### src/rtl/mem_port_arbiter.sv
// Two-requester round-robin arbiter for a single fixed-latency memory port.
// Owner's request is latched on grant; memory strobes are driven for MEM_LATENCY cycles.
module mem_port_arbiter #(
    parameter int unsigned MEM_LATENCY = 2
) (
    input  logic        Clk,
    input  logic        Rst,
    input  logic        ReqA,
    input  logic [31:0] AddrA,
    input  logic        WrA,
    input  logic [31:0] WDataA,
    input  logic        ReqB,
    input  logic [31:0] AddrB,
    input  logic        WrB,
    input  logic [31:0] WDataB,
    output logic        GntA,
    output logic        GntB,
    output logic        DoneA,
    output logic        DoneB,
    output logic        Sel,
    output logic [31:0] MemAddr,
    output logic [31:0] MemWData,
    output logic        MemRead,
    output logic        MemWrite,
    input  logic [31:0] MemRData,
    output logic [31:0] RData
);

    typedef enum logic [1:0] {StIdle, StBusy, StDone} state_e;

    state_e      state_q, state_d;
    logic [3:0]  cnt_q, cnt_d;
    logic        last_b_q;
    logic        sel_q;
    logic        wr_q;
    logic [31:0] addr_q;
    logic [31:0] wdata_q;
    logic [31:0] rdata_q;
    logic        grant_b;
    logic        grant;
    logic        last_cnt;

    // On a tie, B wins only if A was served last.
    assign grant_b  = ReqB & (~ReqA | ~last_b_q);
    assign grant    = (state_q == StIdle) & (ReqA | ReqB);
    assign last_cnt = (cnt_q == 4'(MEM_LATENCY - 1));

    always_ff @(posedge Clk) begin
        if (Rst) begin
            state_q <= StIdle;
            cnt_q   <= 4'd0;
        end else begin
            state_q <= state_d;
            cnt_q   <= cnt_d;
        end
    end

    always_comb begin
        state_d = state_q;
        cnt_d   = cnt_q;
        unique case (state_q)
            StIdle: begin
                cnt_d = 4'd0;
                if (ReqA | ReqB) state_d = StBusy;
            end
            StBusy: begin
                if (last_cnt) state_d = StDone;
                else          cnt_d   = cnt_q + 4'd1;
            end
            StDone: begin
                cnt_d   = 4'd0;
                state_d = StIdle;
            end
            default: state_d = StIdle;
        endcase
    end

    always_ff @(posedge Clk) begin
        if (Rst) begin
            last_b_q <= 1'b1;
            sel_q    <= 1'b0;
            wr_q     <= 1'b0;
            addr_q   <= 32'd0;
            wdata_q  <= 32'd0;
            rdata_q  <= 32'd0;
        end else begin
            if (grant) begin
                sel_q   <= grant_b;
                wr_q    <= grant_b ? WrB    : WrA;
                addr_q  <= grant_b ? AddrB  : AddrA;
                wdata_q <= grant_b ? WDataB : WDataA;
            end
            if ((state_q == StBusy) && last_cnt) begin
                if (!wr_q) rdata_q <= MemRData;
                last_b_q <= sel_q;
            end
        end
    end

    always_comb begin
        GntA     = (state_q == StBusy) & ~sel_q;
        GntB     = (state_q == StBusy) &  sel_q;
        DoneA    = (state_q == StDone) & ~sel_q;
        DoneB    = (state_q == StDone) &  sel_q;
        MemRead  = (state_q == StBusy) & ~wr_q;
        MemWrite = (state_q == StBusy) &  wr_q;
        Sel      = sel_q;
        MemAddr  = addr_q;
        MemWData = wdata_q;
        RData    = rdata_q;
    end

endmodule

### config.mk
export PLATFORM = asap7
export DESIGN_NAME = mem_port_arbiter
export DESIGN_NICKNAME = d
export VERILOG_FILES = /design/src/rtl/mem_port_arbiter.sv
export SDC_FILE = /design/constraint.sdc
export NUM_CORES = 1
export LEC_CHECK = 0
export ABC_AREA = 1
export BUFFER_PORTS_ARGS = -buffer_cell BUFx3_ASAP7_75t_R
export CAP_MARGIN = 20
export CORE_MARGIN = 2
export CORE_UTILIZATION = 55
export CORNER = TC
export CTS_CLUSTER_DIAMETER = 8
export DETAILED_ROUTE_END_ITERATION = 12
export PLACE_DENSITY_LB_ADDON = 0.1
export SETUP_SLACK_MARGIN = 30.0
export SLEW_MARGIN = 20
export SYNTH_ARGS = -nofsm -noshare
export SYNTH_HDL_FRONTEND = slang
export SYNTH_SLANG_ARGS = --single-unit
### constraint.sdc
# times in ps, capacitances in fF
create_clock -name Clk -period 660 [get_ports Clk]
set_input_delay 99 -clock Clk [delete_from_list [all_inputs] [get_ports Clk]]
set_output_delay 99 -clock Clk [all_outputs]
set_load 2 [all_outputs]
==> metrics list, run 1 <==
- Status: complete, no violations
- Critical-path top delay cell: AND3x4_ASAP7_75t_R
* Worst Setup Start Kind: register
* Remaining DRCs: 0
* Buffers plus inverters on the worst setup path: 2
* NumNets Final: between 1000 and 1500
- For this run, the number of Yosys warnings is 1.
- Finished Cell Area: around 120 µm²
- Global-route wire length before repair: around 3600 µm
- After detailed routing, the number of vias per cell comes to between 6 and 7.
- Number of CTS-inserted buffers: 9
- For the worst setup path, the data required time is roughly 560 ps.
- Number of cells on the worst reg-to-reg path: 6
* Clock buffer depth: 2
* Seq cells post-synth: around 110
* Hold-critical path endpoint: RData[16]
* Gates resized, CTS repair: 0
- In this run the register-to-register setup slack is ~300 ps.
- The analysis attributes to cell leakage a power of ~110 nW.
* Reg clk slew, reported paths: roughly 33 ps
- For the pin with the worst max-slew slack, the measured transition is a little under 200 ps.
- Arithmetic-cell share of the synthesized area counting full adders, half adders and majority gates: 0
- The path class of the tightest hold or removal check is primary input to register.
- The critical path goes through INVx2 -> AND3x4 -> BUFx3.
* XOR/XNOR share of the synthesized area: 0
- For this run, the top clock speed supported by timing is ~2.2 GHz.
- Data on the critical path arrives at its endpoint at 349 ps.
- Endpoint of the most critical register-to-register path: RData[14]
* Post-synthesis compound-gate area fraction: 0.321
- Vias: ~7400
- Detail-routed net length per standard cell: slightly below 2 µm
- Tcrit/Tclk final: 0.678
- Of the total power, the clock network draws 0.225.
- The die covers 298 µm².
- Violation count after the first detailed-routing iteration: 122
- Maximum fanout along the worst path: between 60 and 70
- Detailed Route WL: around 2400 µm
- Number of hold violations in the final report: 0
- Initial cell density of the core: 0.567
- Part of the Yosys area used for sequential elements: 0.316
* Number of global-route vias before repair: 6994
- Layout filler cell count: 1013
- For this design the top-level I/O count stands at about 270.
- In this run the power spent charging and discharging nets is 0.000176 W.
- The core region is roughly 170 µm².
- The largest single stage delay on the critical path is 89 ps.
- Synthesized area: approximately 97 µm²
* TritonCTS Sinks: around 110
- The H-tree generated during clock tree synthesis spans 3 levels.
* Library cells used by synthesis: 20
- Start point of the worst min-delay path: MemRData[16]
* Syn-to-layout area delta: 24.8%
- In this run the critical register-to-register path is launched from cnt_q[0].
* Switching portion of total power: 0.352
* Mean Syn Cell Area: between 0.1 and 0.15 µm²
- When the netlist entered floorplanning its net count stood at between 1000 and 1500.
- Of the total synthesized cell area, the portion taken by AND, OR, NAND and NOR gates is 0.198.
- Number of buffers added for setup after CTS: 0
- CTS tree: done
* Buffers on Ports: about 270
* Relative slew slack: 0.389
- The congestion estimate from routability-driven global placement came to 0.567.
* Main combinational cell family by area after synthesis: compound AO/OA/AOI/OAI gates
- Count of hold-fix buffers inserted at cts: 0
* Max Cap Viol: 0
* Detailed-router iteration count before antenna repair: 4
- Setup repair after global routing left no endpoint under its margin.
- Synthesis produced a netlist whose cell count is about 870.
- Across the VDD grid, the largest voltage drop is approximately 1.9 mV.
- For this run the aggregate overflow at the end of global routing stands at 0.
* Internal Dissipation: 0.000323 W
- The initialized floorplan defines 48 standard-cell rows.
- Clock tree synthesis selected as its root buffer the cell BUFx4_ASAP7_75t_R.
- Of the total power, registers draw 0.427.
- Kind of cell with the highest combined delay on the critical path: simple AND/OR/NAND/NOR gates
* Final TNS setup: 0 ps
* Comb pwr share: 0.349
- From left edge to right edge, the die measures about 17 µm.
- The count of nets left with antenna violations once routing finished came out at 0.
- The critical path is of the register to primary output type.
* Clock network latency to the later pin of the worst-skew pair: slightly below 70 ps
- Share of final-layout standard cells stronger than drive strength 1: 0.274
- Dividing total power by cell area gives a power density of between 4000 and 5000 nW/µm².
* Placement-stage cell area: about 120 µm²
* Diodes inserted: 0
- Detailed placement finished with a half-perimeter wire length of 1820 µm.
- Maximum number of pins on one net before global-route repair: 67
- Counting instances, the worst hold path has a depth of 3.
- Max Clock Skew: roughly 6.4 ps
* Number of pins with negative max-slew slack in the final report: 0
- Number of setup violations in the final report: 0
* Type of element capturing the critical path: primary output
* End-of-flow core utilization: 0.708
- Across every metal layer, demand over resource in global routing totals 0.0940.
* Die extent in y: around 17 µm
- The smallest clock period supported by the final layout is computed as 448 ps.
routing by layer:
layer,vias up,share of wire,wire length [µm],GRT usage
M1,3075,-,-,-
M2,3704,0.36,855,0.192
M3,438,0.40,947,0.161
M4,155,0.14,338,0.0646
M5,2,0.089,208,0.0487
M6,0,0,0,0
M7,-,0,0,0
final cells by class:
cell class | instances | area [µm²] | area share
multi-input combinational | 463 | 50.2 | 0.416
sequential | 105 | 30.6 | 0.253
timing repair buffer | 277 | 24.9 | 0.206
inverter | 238 | 10.5 | 0.0865
tap | 96 | 2.80 | 0.0232
clock buffer | 11 | 1.47 | 0.0122
clock inverter | 4 | 0.408 | 0.00338
per-stage QoR:
step                std cells  setup slack [ps]  hold slack [ps]  power [W]
finish                   1194               212             55.1   0.000499
detailed placement       1179               282             65.6   0.000396
floorplan                 868               384             64.3   0.000347
global route             1194               203             49.1   0.000516
global placement         1177               259             65.4   0.000393
CTS                      1194               221             52.4   0.000502
cell usage in the layout (no fill, tap or decap), types with 6 or more instances in the layout:
| cell type | instances |
|---|---|
| AND3x1_ASAP7_75t_R | 6 |
| AO21x1_ASAP7_75t_R | 35 |
| AOI21x1_ASAP7_75t_R | 168 |
| BUFx3_ASAP7_75t_R | 271 |
| BUFx4_ASAP7_75t_R | 10 |
| DFFHQNx1_ASAP7_75t_R | 105 |
| INVx1_ASAP7_75t_R | 236 |
| NAND2x1_ASAP7_75t_R | 73 |
| NAND3x1_ASAP7_75t_R | 33 |
| NOR2x1_ASAP7_75t_R | 70 |
| OAI21x1_ASAP7_75t_R | 70 |
tightest hold or removal path: stages:
cell and delay, ps:
BUFx3_ASAP7_75t_R 14, NAND3x1_ASAP7_75t_R 15, AOI21x1_ASAP7_75t_R 11
how the worst max path moves through the flow:
stage	from	end	slack, ps	depth (start not counted)
floorplan	state_q[0]	MemRead	384	4
global placement	ReqB	Sel	259	6
detailed placement	ReqB	MemWData[29]	282	8
CTS	state_q[0]	MemRead	221	3
global route	state_q[0]	MemRead	203	3
finish	state_q[0]	MemRead	212	3
power by group through the flow:
stage	sequential [W]	clock [W]	combinational [W]
CTS	0.000213	0.000114	0.000175
global placement	0.000221	0	0.000171
global route	0.000214	0.000119	0.000183
finish	0.000213	0.000112	0.000174
detailed placement	0.000221	0	0.000175
floorplan	0.000221	0	0.000126
synth_stat cells, drive strengths merged:
cell type	count	area, µm²
OR3	1	0.0875
OA21	1	0.102
NAND2	74	6.53
NOR2	73	6.56
INV	238	10.4
OA211	1	0.117
BUF	62	5.53
NAND3	33	5.29
AOI21	168	19.6
AO21	35	3.06
OAI21	70	8.16
DFFHQN	105	30.6
AND3	7	0.729
cells by family (layout without fill, tap and decap cells):
family,after synthesis,in the layout
AO/OA/AOI/OAI,275,275
buffers and inverters,300,530
flip-flops,105,105
AND/OR/NAND/NOR,188,188
state kept, by name, summed over array words and instances (netlist names):
| name | flops |
|---|---|
| RData | 32 |
| wr_q | 1 |
| state_q | 2 |
| MemWData | 32 |
| cnt_q | 4 |
| Sel | 1 |
| MemAddr | 32 |
| last_b_q | 1 |
Power figures use the tool's default switching activity.
==> inputs of run 2 (changes only) <==
Settings changed: CORE_UTILIZATION 55 to 52.
Clock period 660 ps to 430 ps, I/O delays scaled along.
==> metrics list, run 2 (synthesized netlist as in run 1, its figures left out) <==
- The tool flagged a number of max-cap violations equal to 0.
- The tightest hold path in the finished design has a slack of a little over 20 ps.
- Clock tree synthesis selected as its root buffer the cell BUFx4_ASAP7_75t_R.
- Initial cell density of the core: 0.540
- IR analysis of the VDD net gives a maximum drop of ~2.1 mV.
* Number of antenna-violating nets in the routed design: 0
- The worst setup path is captured at a primary output.
* Gates resized, CTS repair: 0
- Of the total power, the clock network draws 0.197.
* Switching portion of total power: 0.361
- In this run, the number of DRC markers left after iteration 0 of detailed routing was ~150.
* Setup WS post-layout: ~57 ps
- Syn-to-layout area delta: 24.7%
- Kind of cell with the highest combined delay on the critical path: flip-flops
- The share of total power dissipated in sequential elements is 0.442.
- NumNets Final: ~1300
- In this run the standard cell core region covers ~180 µm².
- Power spread over the standard cell area amounts to around 6100 nW/µm².
- The count of buffers added on input and output ports is about 270.
* Max Clock Skew: 5.09 ps
* Detailed-router iteration count before antenna repair: 4
* Reg clk slew, reported paths: between 30 and 40 ps
* Max stage delay on crit path: about 78 ps
- Number of H-tree levels: 3
* Number of I/O pins: about 270
- Lkg Pwr: between 100 and 150 nW
- The number of antenna diodes in the final layout is 0.
- Detailed Route WL: between 2000 and 2500 µm
- The run finished with clean final reports.
- For the worst-skew pair, the clock arrives at the later sink with an insertion delay of between 60 and 70 ps.
* Global-route wire length before repair: 3620 µm
* Maximum number of pins on one net before global-route repair: 67
- Headroom to the max-slew limit came out at 0.244.
- Data arrives at the worst endpoint at 309 ps.
- Required time worst endpoint: 366 ps
- In the final layout, the share of cells above drive strength 1 is 0.277.
* Clock buffer depth: 2
* All-Layer GR Usage: 0.0914
* Die extent in x: between 15 and 20 µm
- The floorplan step defined a die boundary enclosing ~310 µm².
- Number of CTS-inserted buffers: 9
* Crit Path Category: register to primary output
- After detailed routing, the number of remaining DRC violations is 0.
- The analysis attributes to net switching a power of 0.000267 W.
- Internal Dissipation: approximately 0.00047 W
* Post-Place Worst Slack: around 130 ps
- Once detailed placement completed, the half-perimeter wirelength came to around 1800 µm.
- The number of max-slew violations in the final report came to 0.
* Maximum clock rate: 2.68 GHz
- On the critical path, the stage with the largest delay is an instance of DFFHQNx1_ASAP7_75t_R.
* Count of hold-fix buffers inserted at cts: 0
* Number of setup violations in the final report: 0
- Dividing the detail-routed wire length by the instance count gives between 1.5 and 2 µm.
- The total overflow left after global routing is 0.
* Number of buffers added for setup after CTS: 0
- Actual slew at the worst max-slew pin: 242 ps
* Maximum fanout along the worst path: 38
- The worst hold path belongs to the class primary input to register.
* Setup repair after global routing missed its margin: false
- Buffers plus inverters on the worst setup path: 2
- The congestion estimate from routability-driven global placement came to around 0.57.
- The number of global-route vias before repair came to slightly below 7000.
- Of the available clock period, the critical path in the final layout requires 0.868.
* Final TNS setup: 0 ps
- The clock net in this run drives a total of ~110 sinks.
- Summing over every cut layer, the via total after detailed routing is around 7400.
- Commonest cells after routing, fill and taps aside: BUFx3_ASAP7_75t_R, INVx1_ASAP7_75t_R, AOI21x1_ASAP7_75t_R
- Mean number of vias per cell: about 6
- Die extent in y: ~18 µm
- Measured on the finished design, the core utilization comes to 0.673.
* Commonest non-fill, non-tap cell in the layout: BUFx3_ASAP7_75t_R
- Worst Setup Start Kind: register
* Series of cell instances along the critical path: INVx2 -> AND3x4 -> BUFx3
* Minimum period implied by the final worst setup slack: roughly 370 ps
- Of the total power, combinational logic draws 0.361.
* CTS tree: done
- In this run the core area contains between 40 and 50 standard-cell rows.
- Number of hold violations in the final report: 0
- PnR Total Power: roughly 0.00074 W
[run 2: path summary, 6_finish.rpt]
path              slack [ps]  depth (start not counted)           to    startpoint
hold / removal            21                          3    RData[18]  MemRData[18]
setup / recovery          57                          3      MemRead    state_q[0]
setup reg to reg         120                          5  MemWData[1]      last_b_q
hold reg to reg           65                          2    RData[19]     RData[19]
[run 2: per-stage QoR]
step	instances	cell area, µm²
after floorplan	868	96.8
after global placement	1185	119
after detailed placement	1185	119
after CTS	1200	121
after global routing	1200	121
final	1200	121
[run 2: power groups by stage]
| stage | logic, W | registers, W | clock network, W |
|---|---|---|---|
| finish | 0.000267 | 0.000327 | 0.000146 |
| CTS | 0.000269 | 0.000327 | 0.000149 |
| detailed placement | 0.000268 | 0.000340 | 0 |
| global placement | 0.000267 | 0.000340 | 0 |
| floorplan | 0.000194 | 0.000339 | 0 |
| global route | 0.000282 | 0.000328 | 0.000157 |
[run 2: layer usage]
metal  wire, µm  GRT usage  vias up
M1            -          -     3083
M2          852      0.193     3685
M3          917      0.151      448
M4          387     0.0669      161
M5          209     0.0454        4
M6            0          0        4
M7            0          0        -
[run 2: cell type report]
type                    instances  area [µm²]
well taps                      98        2.86
multi-input cells             463        50.2
fillers                      1055        58.6
repair buffers                281        25.1
clock inverters                 4       0.365
flip-flops and latches        105        30.6
inverters                     238        10.5
clock buffers                  11        1.06
[run 2: worst register-to-register path: cells and delay by family (launching register included)]
kind | cells | stage delay [ps]
AO/OA/AOI/OAI | 3 | 92
AND/OR/NAND/NOR | 1 | 85
flip-flops | 1 | 68
buffers and inverters | 1 | 61
